File: src/rtl/reg_wb_queue_pkg.sv
// Shared constants and entry type for the register-file write-back queue.
package reg_wb_queue_pkg;
  localparam int DATA_W_DEF = 32;
  localparam int ADDR_W_DEF = 4;
  localparam int REG_COUNT  = 16;

  typedef struct packed {
    logic [ADDR_W_DEF-1:0] addr;
    logic [DATA_W_DEF-1:0] data;
  } wb_entry_t;
endpackage

File: src/rtl/reg_wb_queue_wb_fifo.sv
// Generic circular buffer: head/tail/count, per-entry valid bits and a
// visible entry array so the parent can run associative compares.
module wb_fifo #(
  parameter int DEPTH = 4,
  parameter int W     = 36
) (
  input  logic                        clk,
  input  logic                        rst_n,
  input  logic                        flush_i,
  input  logic                        push_i,
  input  logic [W-1:0]                push_data_i,
  input  logic                        pop_i,
  output logic [DEPTH-1:0][W-1:0]     entries_o,
  output logic [DEPTH-1:0]            valid_o,
  output logic [$clog2(DEPTH)-1:0]    head_ptr_o,
  output logic                        full_o,
  output logic                        empty_o,
  output logic [$clog2(DEPTH):0]      count_o
);
  localparam int PW = $clog2(DEPTH);
  localparam int CW = PW + 1;

  logic [DEPTH-1:0][W-1:0] mem_q, mem_d;
  logic [DEPTH-1:0]        valid_q, valid_d;
  logic [PW-1:0]           head_q, head_d, tail_q, tail_d;
  logic [CW-1:0]           count_q, count_d;
  logic                    full_s, empty_s, do_push_s, do_pop_s;

  assign full_s     = (count_q == CW'(DEPTH));
  assign empty_s    = (count_q == {CW{1'b0}});
  assign do_push_s  = push_i && !full_s;
  assign do_pop_s   = pop_i && !empty_s;
  assign entries_o  = mem_q;
  assign valid_o    = valid_q;
  assign head_ptr_o = head_q;
  assign full_o     = full_s;
  assign empty_o    = empty_s;
  assign count_o    = count_q;

  // Flush wins over push and pop; pointers wrap naturally at power-of-two DEPTH.
  always_comb begin
    mem_d   = mem_q;
    valid_d = valid_q;
    head_d  = head_q;
    tail_d  = tail_q;
    count_d = count_q;
    if (flush_i) begin
      valid_d = {DEPTH{1'b0}};
      head_d  = {PW{1'b0}};
      tail_d  = {PW{1'b0}};
      count_d = {CW{1'b0}};
    end else begin
      if (do_push_s) begin
        mem_d[tail_q]   = push_data_i;
        valid_d[tail_q] = 1'b1;
        tail_d          = tail_q + PW'(1);
      end else begin
        tail_d = tail_q;
      end
      if (do_pop_s) begin
        valid_d[head_q] = 1'b0;
        head_d          = head_q + PW'(1);
      end else begin
        head_d = head_q;
      end
      case ({do_push_s, do_pop_s})
        2'b10:   count_d = count_q + CW'(1);
        2'b01:   count_d = count_q - CW'(1);
        default: count_d = count_q;
      endcase
    end
  end

  always_ff @(posedge clk or negedge rst_n) begin
    if (!rst_n) begin
      mem_q   <= '0;
      valid_q <= {DEPTH{1'b0}};
      head_q  <= {PW{1'b0}};
      tail_q  <= {PW{1'b0}};
      count_q <= {CW{1'b0}};
    end else begin
      mem_q   <= mem_d;
      valid_q <= valid_d;
      head_q  <= head_d;
      tail_q  <= tail_d;
      count_q <= count_d;
    end
  end
endmodule

File: src/rtl/reg_wb_queue.sv
// Write-back queue feeding the register-file write port from load and ALU.
// Optional forwarding outputs are enabled by defining REG_WB_QUEUE_FWD_EN.
module reg_wb_queue
  import reg_wb_queue_pkg::*;
#(
  parameter int DEPTH  = 4,
  parameter int DATA_W = DATA_W_DEF,
  parameter int ADDR_W = ADDR_W_DEF
) (
  input  logic                     clk,
  input  logic                     rst_n,
  input  logic                     flush,
  input  logic                     ld_valid,
  output logic                     ld_ready,
  input  logic [ADDR_W-1:0]        ld_rd,
  input  logic [DATA_W-1:0]        ld_data,
  input  logic                     alu_valid,
  output logic                     alu_ready,
  input  logic [ADDR_W-1:0]        alu_rd,
  input  logic [DATA_W-1:0]        alu_data,
  input  logic                     rf_grant,
  output logic                     rf_w_en,
  output logic [ADDR_W-1:0]        rf_rd_addr,
  output logic [DATA_W-1:0]        rf_rd_data,
  input  logic [ADDR_W-1:0]        chk_rn_addr,
  input  logic [ADDR_W-1:0]        chk_rm_addr,
  output logic                     rn_pending,
  output logic                     rm_pending,
`ifdef REG_WB_QUEUE_FWD_EN
  output logic                     rn_fwd_hit,
  output logic                     rm_fwd_hit,
  output logic [DATA_W-1:0]        rn_fwd_data,
  output logic [DATA_W-1:0]        rm_fwd_data,
`endif
  output logic [$clog2(DEPTH):0]   count
);
  localparam int PW = $clog2(DEPTH);
  localparam int W  = ADDR_W + DATA_W;

  logic [DEPTH-1:0][W-1:0] entries_s;
  logic [DEPTH-1:0]        valid_s;
  logic [PW-1:0]           head_ptr_s;
  logic [W-1:0]            head_entry_s, push_data_s;
  logic                    full_s, empty_s, push_s, pop_s;

  assign ld_ready    = !full_s && !flush;
  assign alu_ready   = !full_s && !flush && !ld_valid;
  assign push_s      = (ld_valid && ld_ready) || (alu_valid && alu_ready);
  assign push_data_s = ld_valid ? {ld_rd, ld_data} : {alu_rd, alu_data};
  assign pop_s       = !empty_s && rf_grant && !flush;

  wb_fifo #(.DEPTH(DEPTH), .W(W)) u_fifo (
    .clk         (clk),
    .rst_n       (rst_n),
    .flush_i     (flush),
    .push_i      (push_s),
    .push_data_i (push_data_s),
    .pop_i       (pop_s),
    .entries_o   (entries_s),
    .valid_o     (valid_s),
    .head_ptr_o  (head_ptr_s),
    .full_o      (full_s),
    .empty_o     (empty_s),
    .count_o     (count)
  );

  assign head_entry_s = entries_s[head_ptr_s];
  assign rf_w_en      = pop_s;
  assign rf_rd_addr   = empty_s ? {ADDR_W{1'b0}} : head_entry_s[DATA_W +: ADDR_W];
  assign rf_rd_data   = empty_s ? {DATA_W{1'b0}} : head_entry_s[DATA_W-1:0];

  // Associative compare against registered entries only; scanning from head
  // means the last match seen is the youngest one.
  always_comb begin
    logic [PW-1:0] idx_s;
    rn_pending = 1'b0;
    rm_pending = 1'b0;
`ifdef REG_WB_QUEUE_FWD_EN
    rn_fwd_hit  = 1'b0;
    rm_fwd_hit  = 1'b0;
    rn_fwd_data = {DATA_W{1'b0}};
    rm_fwd_data = {DATA_W{1'b0}};
`endif
    for (int k = 0; k < DEPTH; k++) begin
      idx_s = head_ptr_s + PW'(k);
      if (valid_s[idx_s] && (entries_s[idx_s][DATA_W +: ADDR_W] == chk_rn_addr)) begin
        rn_pending = 1'b1;
`ifdef REG_WB_QUEUE_FWD_EN
        rn_fwd_hit  = 1'b1;
        rn_fwd_data = entries_s[idx_s][DATA_W-1:0];
`endif
      end else begin
        rn_pending = rn_pending;
      end
      if (valid_s[idx_s] && (entries_s[idx_s][DATA_W +: ADDR_W] == chk_rm_addr)) begin
        rm_pending = 1'b1;
`ifdef REG_WB_QUEUE_FWD_EN
        rm_fwd_hit  = 1'b1;
        rm_fwd_data = entries_s[idx_s][DATA_W-1:0];
`endif
      end else begin
        rm_pending = rm_pending;
      end
    end
  end
endmodule
File: config.mk
export PLATFORM = asap7
export DESIGN_NAME = reg_wb_queue
export DESIGN_NICKNAME = d
export VERILOG_FILES = /design/src/rtl/reg_wb_queue_pkg.sv /design/src/rtl/reg_wb_queue_wb_fifo.sv /design/src/rtl/reg_wb_queue.sv
export SDC_FILE = /design/constraint.sdc
export NUM_CORES = 1
export LEC_CHECK = 0
export ABC_AREA = 1
export BUFFER_PORTS_ARGS = -buffer_cell BUFx2_ASAP7_75t_R
export CAP_MARGIN = 5
export CORE_MARGIN = 1
export CORE_UTILIZATION = 60
export CORNER = WC
export CTS_CLUSTER_DIAMETER = 15
export CTS_CLUSTER_SIZE = 8
export DETAILED_ROUTE_END_ITERATION = 10
export PLACE_DENSITY = 0.84
export SKIP_LAST_GASP = 1
export SLEW_MARGIN = 40
export SYNTH_ARGS = -nofsm -noshare
export SYNTH_HDL_FRONTEND = slang
export SYNTH_SLANG_ARGS = --single-unit
File: constraint.sdc
# times in ps, capacitances in fF
create_clock -name clk -period 650 [get_ports clk]
set_clock_uncertainty 20 [all_clocks]
set_input_delay 130 -clock clk [delete_from_list [all_inputs] [get_ports clk]]
set_output_delay 130 -clock clk [all_outputs]
set_load 3 [all_outputs]
==> reports/metrics.csv, run 1 <==
stage;metric;value;unit
yosys;synth.avg_cell_area;0.128;um^2
cells_and_area;final_cell_mix;NOR2x1, AO21x1, INVx1;
timing;finalWorstSetupSlack;-54.7;ps
worst_hold_path;hold_path.class;input port to asynchronous set/reset pin;
global_route;grt_pass1_wl;4900;um
global_route;grt_start_max_net_pins;74;
critical_path;crit_fanout;37;
cts;clockBufferDepth;2;
yosys;synth_seq_cells;155;
route;drt-initial-drc-count;218;
cts;cts_tree;done;
cts;htreeDepth;4;
cells_and_area;fin_nets;1529;
pwr;power_leakage;1640;nW
cells_and_area;area_growth;16.2;%
timing;fmax;1420;MHz
die;ios;130;
yosys;synth_cell_types;32;
cts;clk_latency;124;ps
yosys;synth_area_leader_cell;DFFASRHQNx1;
cts;cts_buffers;17;
die;coreArea;246;um^2
global_route;grt_overflow;0;
cts;cts.root.buffer_cell;BUFx4;
timing;min_period;705;ps
route;drc;0;
outcome;violations;setup timing;
global_route;grt_use_total;0.117;
cells_and_area;layout-drive-gt1-share;0.220;
cells_and_area;finish.instance_area;174;um^2
critical_path;crit_family;simple AND/OR/NAND/NOR gates;
timing;finalSetupViolCount;34;
cells_and_area;fillers;1288;
critical_path;cp.buffers_inverters;3;
timing;worstMarginPinSlew;175;ps
critical_path;end_kind;primary output;
pwr;worst_ir_drop_vdd;3050;uV
pwr;power_density;7800;mW/mm^2
route;wl;3020;um
critical_path;worst-path-stages;10;
die;fp-row-count;58;
yosys;synthTopCellsByArea;DFFASRHQNx1, NOR2x1, AO21x1;
yosys;synthesis.area;149;um^2
route;first_pass_iters;4;
critical_path;crit_chain;BUFx6f -> BUFx12f -> AND2x2 -> OAI21x1 -> NAND2x1 -> XOR2x2 -> NOR3x1 -> NOR2x1 -> NAND2x1 -> BUFx3;
cts;cts_sinks;155;
die;die-height;17.8;um
critical_path;critPathMaxStageDelay;93;ps
outcome;outcome;finished with violations;
route;ant_nets;0;
timing;rsz0062_at_grt;true;
timing;slew_viol_final;0;
flow_run;drv_cap;0;
critical_path;r2r.worst_path.cells;7;
critical_path;start_kind;register;
cells_and_area;n_antenna_cell;0;
placement;dpl.hpwl;2130;um
cells_and_area;layout_commonest_cell;NOR2x1;
yosys;synth_cells;1166;
critical_path;critPathSlowestCell;DFFASRHQNx1;
yosys;ys_warn_count;1;
critical_path;cp_common_cell;NAND2x1;
placement;numPortBuffers;129;
cts;clk_pin_slew_worst_paths;26;ps
critical_path;cp.arrival;555;ps
timing;finalCritPeriodShare;1.08;
critical_path;critical_path_class;register to primary output;
global_route;grt_pass1_vias;10062;
placement;placed_area;165;um^2
die;die_x;17.8;um
die;initial_core_util;0.607;
timing;max_slew_margin;0.452;
critical_path;cp.required;500;ps
route;drt-wirelength-per-cell;1.92;um
yosys;seq_area_frac_synth;0.394;
route;routed_via_density;6.88;
route;vias;10820;
yosys;yosysTopAreaCellShare;0.394;
timing;hold_viol;0;
cells_and_area;post-route-util;0.705;
timing;finalSetupTns;-382;ps
placement;gp_congestion;0.593;
die;dieArea;316;um^2
## worst paths after layout
kind | endpoint | slack, ps | from
min | u_fifo.entries_o[3] | 23 | rst_n
min in group clk | u_fifo.valid_o[0] | 28 | flush
max reg2reg | u_fifo.entries_o[83] | 135 | u_fifo.count_o[1]
min reg2reg | u_fifo.valid_o[0] | 83 | u_fifo.valid_o[0]
max | rm_pending | -55 | u_fifo.head_ptr_o[0]
max in group asynchronous | u_fifo.entries_o[4] | 461 | rst_n
## cell families (layout without fill, tap and decap cells)
| group | Yosys count | count (layout) | share of synthesized area |
|---|---|---|---|
| other cells | 1 | 155 | 0.000293 |
| xor+xnor | 10 | 10 | 0.0107 |
| buf+inv | 251 | 387 | 0.102 |
| compound gates | 413 | 413 | 0.291 |
| simple gates | 336 | 336 | 0.202 |
| flops | 155 | 155 | 0.394 |
## Yosys cell counts
| master | number |
|---|---|
| NAND2x1 | 45 |
| AO21x1 | 186 |
| NOR3x1 | 4 |
| NOR2x1 | 221 |
| AOI21x1 | 52 |
| BUFx6f | 14 |
| INVx1 | 172 |
| BUFx4f | 2 |
| INVx2 | 2 |
| NAND2x2 | 1 |
| OAI22x1 | 1 |
| BUFx4 | 1 |
| BUFx2 | 42 |
| AND2x2 | 52 |
| AO22x1 | 67 |
| BUFx3 | 12 |
| AOI22x1 | 2 |
| XNOR2x2 | 1 |
| TIEHIx1 | 1 |
| DFFASRHQNx1 | 155 |
| OAI21x1 | 68 |
| AOI221x1 | 2 |
| NOR2x2 | 1 |
| NAND3x1 | 5 |
| OR3x2 | 1 |
| XOR2x2 | 9 |
| INVx4 | 1 |
| OA21x2 | 34 |
| AND3x1 | 6 |
| BUFx12f | 3 |
| OA211x2 | 1 |
| BUFx5 | 2 |
## registers in the layout (all words and copies together), names as in the netlist
name and flops:
u_fifo.head_ptr_o 2, u_fifo.count_o 3, u_fifo.entries_o 144, u_fifo.tail_q 2, u_fifo.valid_o 4
## layout make-up
type	count	area, um^2	share of cell area
Multi-Input combinational cell	759	75.5	0.435
Clock inverter	12	1.90	0.0109
Sequential cell	155	58.8	0.339
Timing Repair Buffer	180	15.6	0.0900
Clock buffer	20	3.79	0.0218
Tap cell	116	3.38	0.0195
Inverter	175	7.84	0.0452
Tie cell	155	6.78	0.0391
## stage by stage
stage / power [mW] / worst slack, ps / cells / hold slack [ps]
floorplan: 1.02 / 106 / 1320 / 74.0
global placement: 1.13 / 29.6 / 1523 / 79.6
detailed placement: 1.14 / 23.7 / 1523 / 82.6
CTS: 1.35 / -54.3 / 1563 / 5.96
global route: 1.40 / -73.5 / 1572 / 19.0
finish: 1.35 / -54.7 / 1572 / 22.9
## repair_timing
action                                  4_1_cts  5_1_grt
setup buffers                                 8        3
endpoints found under the setup margin       38       34
endpoints found under the hold margin         0        8
pin swaps                                     9       10
gates resized for setup                      19       10
hold buffers                                  0        2
## metal layers
layer | up-vias | track usage | wire (um)
M3 | 712 | 0.255 | 1590
M1 | 4160 | - | -
M6 | 0 | 0 | 0
M7 | - | 0 | 0
M4 | 93 | 0.0216 | 311
M5 | 0 | 0.0280 | 87
M2 | 5855 | 0.266 | 1040
## worst reg2reg max path, stage by stage (launching register included)
cell and delay, ps:
DFFASRHQNx1 110, NAND2x2 43, OAI21x1 41, NOR2x1 47
AND3x1 53, BUFx5 87, NOR2x1 63, AO21x1 41
## report_power, final
group | internal (mW) | total (mW) | switching (mW)
registers | 0.368 | 0.457 | 0.0889
logic | 0.332 | 0.698 | 0.366
clock network | 0.104 | 0.198 | 0.0935
total | 0.804 | 1.35 | 0.548
Note: power is estimated with default switching activity, not from simulation.
==> run 2: changes to the inputs <==
- ABC_AREA: 1 -> not set
- CORE_UTILIZATION: 60 -> 59
- PLACE_DENSITY: 0.84 -> 0.79
==> run 2 against run 1 <==
Compared with the run above: the flow still finishes with violations (setup timing); clock power hardly changed; maximum frequency is 5.2% lower; sequential share of layout area is 1.3 points higher; global-route usage hardly changed.
==> reports/metrics.csv, run 2 <==
stage;metric;value;unit
die;ios;130;
yosys;seq_area_frac_synth;0.421;
yosys;synth.avg_cell_area;0.137;um^2
yosys;synth_cell_types;37;
worst_hold_path;hold_path.class;input port to asynchronous set/reset pin;
critical_path;critical_path_class;register to primary output;
timing;finalSetupTns;-1626;ps
timing;finalSetupViolCount;35;
route;drc;0;
cells_and_area;layout_commonest_cell;NAND2x1;
die;die_x;17.4;um
route;top_layer_used;M5;
cts;cts_tree;done;
route;m4_length;355;um
die;coreArea;232;um^2
cts;cts_sinks;155;
timing;min_period;744;ps
cts;cts.root.buffer_cell;BUFx4;
yosys;yosys_most_used_dff;DFFASRHQNx1;
placement;gp_congestion;0.567;
cells_and_area;final_cell_mix;NAND2x1, OA21x2, DFFASRHQNx1, TIEHIx1, BUFx2;
critical_path;endpoint;rm_pending;
yosys;synth_seq_cells;155;
critical_path;r2r-start;u_fifo.count_o[0];
timing;max_slew_margin;0.435;
cells_and_area;finish.instance_area;167;um^2
critical_path;critPathSlowestCell;DFFASRHQNx1;
yosys;synthesis.area;140;um^2
critical_path;crit_fanout;6;
route;drt-wirelength-per-cell;2.07;um
global_route;grt_overflow;0;
critical_path;r2r.worst_path.cells;8;
yosys;async_flop_share;1.00;
yosys;yosysTopAreaCellShare;0.421;
die;fp-row-count;56;
cts;clk_pin_slew_worst_paths;27;ps
route;routed-wl-m3;1510;um
outcome;violations;setup timing;
placement;dpl.hpwl;1880;um
critical_path;cp.arrival;594;ps
pwr;p_total;1.11;mW
pwr;worst_ir_drop_vdd;2710;uV
timing;rsz0062_at_grt;true;
route;wl_m2;1020;um
yosys;synthMostInstantiatedCell;NAND2x1;
cells_and_area;layout-drive-gt1-share;0.452;
placement;numPortBuffers;129;
die;initial_core_util;0.602;
route;first_pass_iters;4;
cells_and_area;fin_nets;1388;
route;drt-initial-drc-count;209;
timing;hold_viol;0;
cts;htreeDepth;4;
timing;worstMarginPinSlew;181;ps
cells_and_area;largest_reg_flops;144;
global_route;grt_pass1_vias;9447;
critical_path;cp.buffers_inverters;3;
yosys;synthTopCellsByArea;DFFASRHQNx1, NAND2x1, OA21x2;
cells_and_area;finalNonFillerCells;1427;
cts;clockBufferDepth;2;
critical_path;end_kind;primary output;
placement;placed_cells;1361;
critical_path;worst-r2r-setup-slack;111;ps
critical_path;critPathMaxStageDelay;95;ps
critical_path;cp.required;500;ps
critical_path;crit_family;simple AND/OR/NAND/NOR gates;
cells_and_area;area_growth;19.5;%
critical_path;crit_chain;BUFx6f -> BUFx12f -> AND2x4 -> AOI21x1 -> AO21x1 -> XNOR2x2 -> AND5x1 -> OR4x1 -> BUFx3;
outcome;outcome;finished with violations;
critical_path;r2r-end;u_fifo.entries_o[17];
timing;slew_viol_final;0;
yosys;synth_top_cells_by_count;NAND2x1, OA21x2, DFFASRHQNx1;
cells_and_area;n_antenna_cell;0;
route;wl;2950;um
timing;hold_slack;22.7;ps
die;die-height;17.4;um
flow_run;drv_cap;0;
yosys;ys_warn_count;1;
pwr;power_leakage;1760;nW
timing;finalCritPeriodShare;1.14;
timing;finalWorstSetupSlack;-93.6;ps
timing;fmax;1340;MHz
global_route;grt_start_max_net_pins;65;
critical_path;worst-path-stages;9;
global_route;grt_pass1_wl;4640;um
placement;placed_area;156;um^2
route;vias;10243;
placement;dp_slack;28.2;ps
cts;cts_buffers;17;
route;routed_via_density;7.18;
cts;clk_latency;129;ps
pwr;power_density;6660;mW/mm^2
critical_path;start_kind;register;
yosys;synth_area_leader_cell;DFFASRHQNx1;
route;ant_nets;0;
cells_and_area;post-route-util;0.720;
die;dieArea;302;um^2
global_route;grt_use_total;0.118;
yosys;synth_cells;1017;
critical_path;crit_path_start;u_fifo.head_ptr_o[0];
[run 2: cells by family (layout without fill, tap and decap cells)]
| kind of cell | after synthesis | count (layout) | share of synthesized area |
|---|---|---|---|
| AO/OA/AOI/OAI | 351 | 351 | 0.266 |
| AND/OR/NAND/NOR | 307 | 307 | 0.196 |
| buffers and inverters | 173 | 317 | 0.0831 |
| flip-flops | 155 | 155 | 0.421 |
| XOR/XNOR | 30 | 30 | 0.0345 |
| other | 1 | 155 | 0.000313 |
[run 2: per-layer routing]
metal	global-route usage	vias up
M7	0	-
M6	0	0
M5	0.0252	0
M4	0.0304	90
M3	0.245	708
M2	0.274	5643
M1	-	3802
[run 2: how the worst min path moves through the flow]
stage / from / endpoint / slack [ps] / cells after the start
6_report: rst_n / u_fifo.entries_o[89] / 23 / 3
5_1_grt: rst_n / u_fifo.entries_o[89] / 18 / 3
4_1_cts: rst_n / u_fifo.entries_o[125] / 21 / 3
3_5_place_dp: u_fifo.entries_o[131] / u_fifo.entries_o[131] / 82 / 2
3_3_place_gp: u_fifo.entries_o[47] / u_fifo.entries_o[47] / 82 / 2
2_1_floorplan: u_fifo.entries_o[110] / u_fifo.entries_o[110] / 80 / 2
[run 2: repair_timing]
item | CTS | global route
gates resized for setup | 50 | 27
cloned | 9 | 3
setup buffers | 12 | 7
hold endpoints to repair | 17 | 0
endpoints found under the setup margin | 34 | 36
pin swaps | 15 | 7
hold buffers | 3 | 0
[run 2: where the power goes]
part	internal (mW)	total, mW	switching (mW)
Combinational	0.289	0.497	0.206
Clock	0.0987	0.197	0.0984
Sequential	0.344	0.417	0.0730
Total	0.732	1.11	0.378
[run 2: tightest hold or removal path, cell delays in order]
cell,delay (ps)
BUFx2,19
BUFx2,24
BUFx6f,35
[run 2: area by class of cell]
cell class	count	area, um^2
timing repair buffer	190	18.5
clock buffer	18	3.44
tap	112	3.27
inverter	94	4.24
clock inverter	14	2.04
tie	155	6.78
fill	1236	64.9
multi-input combinational	688	69.9
timing repair inverter	1	0.0583
sequential	155	58.8
==> run 3: changes to the inputs <==
- TNS_END_PERCENT: not set -> 50
==> run 3 against run 2 <==
Compared with the run above: the flow still finishes with violations (setup timing); die area unchanged; count of clock-buffer cells in the layout did not move; combinational power decreased by 2%; non-clock buffer count fell by 8; clock power is essentially flat; maximum frequency decreased by 0.26%; wire length is 1.6% lower; final cell count shrank 0.56%; design area down 0.80%; via count is 0.54% lower; critical endpoint is now rn_pending.
==> reports/metrics.csv, run 3 (same netlist as run 2, synthesis figures left out) <==
stage;metric;value;unit
route;first_pass_iters;5;
critical_path;critPathMaxStageDelay;95;ps
die;fp-row-count;56;
cts;htreeDepth;4;
timing;min_period;746;ps
route;vias;10188;
outcome;violations;setup timing;
cts;cts_sinks;155;
cells_and_area;area_growth;18.6;%
critical_path;critical_path_class;register to primary output;
pwr;switching_share;0.340;
timing;hold_viol;0;
route;drt-initial-drc-count;205;
die;die-height;17.4;um
cts;clk_pin_slew_worst_paths;27;ps
route;drc;0;
critical_path;crit_chain;BUFx6f -> BUFx12f -> NAND2x1 -> OA211x2 -> AO21x1 -> XNOR2x2 -> AND5x1 -> OR4x1 -> BUFx3;
timing;finalCritPeriodShare;1.15;
placement;numPortBuffers;129;
cells_and_area;fin_nets;1380;
critical_path;crit_fanout;11;
global_route;grt_pass1_wl;4640;um
global_route;grt_use_total;0.118;
global_route;grt_pass1_vias;9458;
timing;max_slew_margin;0.442;
placement;dpl.hpwl;1880;um
route;routed_via_density;7.18;
cts;cts_buffers;17;
cts;clockBufferDepth;2;
critical_path;cp.required;500;ps
cts;cts_tree;done;
timing;fmax;1340;MHz
die;initial_core_util;0.602;
outcome;outcome;finished with violations;
pwr;seqPwrFrac;0.379;
die;coreArea;232;um^2
timing;worstMarginPinSlew;179;ps
critical_path;start_kind;register;
timing;finalWorstSetupSlack;-95.6;ps
cells_and_area;largest_reg_flops;144;
timing;slew_viol_final;0;
critical_path;crit_family;simple AND/OR/NAND/NOR gates;
pwr;power_leakage;1720;nW
critical_path;end_kind;primary output;
route;wl;2910;um
flow_run;drv_cap;0;
worst_hold_path;hold_path.class;input port to asynchronous set/reset pin;
pwr;p_comb_frac;0.443;
global_route;grt_start_max_net_pins;65;
cts;cts.root.buffer_cell;BUFx4;
critical_path;cp.arrival;596;ps
cells_and_area;final_cell_mix;NAND2x1, OA21x2, DFFASRHQNx1, TIEHIx1, BUFx2;
cells_and_area;n_antenna_cell;0;
global_route;grt_overflow;0;
die;dieArea;302;um^2
critical_path;critPathSlowestCell;DFFASRHQNx1;
pwr;p_total;1.10;mW
pwr;power_density;6660;mW/mm^2
route;drt-wirelength-per-cell;2.05;um
cells_and_area;layout-drive-gt1-share;0.448;
timing;rsz0062_at_grt;true;
cells_and_area;post-route-util;0.714;
pwr;p_sw;0.375;mW
cts;clk_latency;128;ps
pwr;worst_ir_drop_vdd;2710;uV
timing;finalSetupViolCount;35;
die;die_x;17.4;um
placement;gp_congestion;0.567;
pwr;p_int;0.726;mW
cells_and_area;layout_commonest_cell;NAND2x1;
die;ios;130;
critical_path;cp.buffers_inverters;3;
route;ant_nets;0;
pwr;clkPwrFrac;0.179;
-- run 3: changes by cell type in the layout (fill, tap and decap cells not counted), sizes merged --
cell  change
BUF       -8
-- run 3: path summary, 6_finish.rpt --
check | depth (start not counted) | to | start | slack [ps]
max reg2reg | 7 | u_fifo.entries_o[17] | u_fifo.count_o[0] | 120
min in group clk | 3 | u_fifo.valid_o[2] | flush | 31
max in group asynchronous | 5 | u_fifo.entries_o[34] | rst_n | 446
max | 9 | rn_pending | u_fifo.head_ptr_o[0] | -96
min | 3 | u_fifo.entries_o[89] | rst_n | 24
min reg2reg | 2 | u_fifo.entries_o[49] | u_fifo.entries_o[49] | 83
-- run 3: routing by layer --
layer  global-route usage  vias up  share of wire  wire length, um
M5                 0.0252        0          0.025               72
M3                  0.246      704           0.51             1480
M7                      0        -              0                0
M2                  0.273     5608           0.34              998
M4                 0.0304       90           0.12              358
M6                      0        0              0                0
M1                      -     3786              -                -
-- run 3: worst min-delay path, cell delays in order --
cell and delay (ps):
BUFx2 19, BUFx2 24, BUFx6f 35
-- run 3: metrics by stage --
| stage | area (um^2) | std cells | setup TNS, ps | setup WS (ps) | hold WS (ps) |
|---|---|---|---|---|---|
| 3_3_place_gp | 154 | 1355 | 0 | 33.3 | 82.4 |
| 6_report | 166 | 1419 | -1769 | -95.6 | 24.0 |
| 3_5_place_dp | 156 | 1361 | 0 | 28.2 | 82.3 |
| 5_1_grt | 166 | 1419 | -2315 | -111 | 17.5 |
| 4_1_cts | 165 | 1417 | -1346 | -83.4 | 20.8 |
| 2_1_floorplan | 146 | 1171 | 0 | 73.6 | 80.0 |
-- run 3: timing repair --
action | in CTS | in global routing
setup buffers | 12 | 1
cloned | 9 | 1
pin swaps | 15 | 6
hold buffers | 3 | 0
hold endpoints to repair | 17 | 0
gates resized for setup | 47 | 16
endpoints found under the setup margin | 34 | 36
-- run 3: final cells by class --
class                      count  area, um^2
timing repair buffer         182        17.2
inverter                      94        4.24
tie                          155        6.78
clock buffer                  18        3.44
tap                          112        3.27
timing repair inverter         1      0.0583
multi-input combinational    688        69.8
clock inverter                14        2.04
sequential                   155        58.8
fill                        1258        66.3
-- run 3: power by group through the flow --
| stage | clock, mW | combinational (mW) | sequential [mW] |
|---|---|---|---|
| after floorplan | 0 | 0.399 | 0.411 |
| after global placement | 0 | 0.447 | 0.419 |
| after detailed placement | 0 | 0.457 | 0.420 |
| after CTS | 0.198 | 0.481 | 0.417 |
| after global routing | 0.206 | 0.510 | 0.423 |
| final | 0.197 | 0.488 | 0.418 |
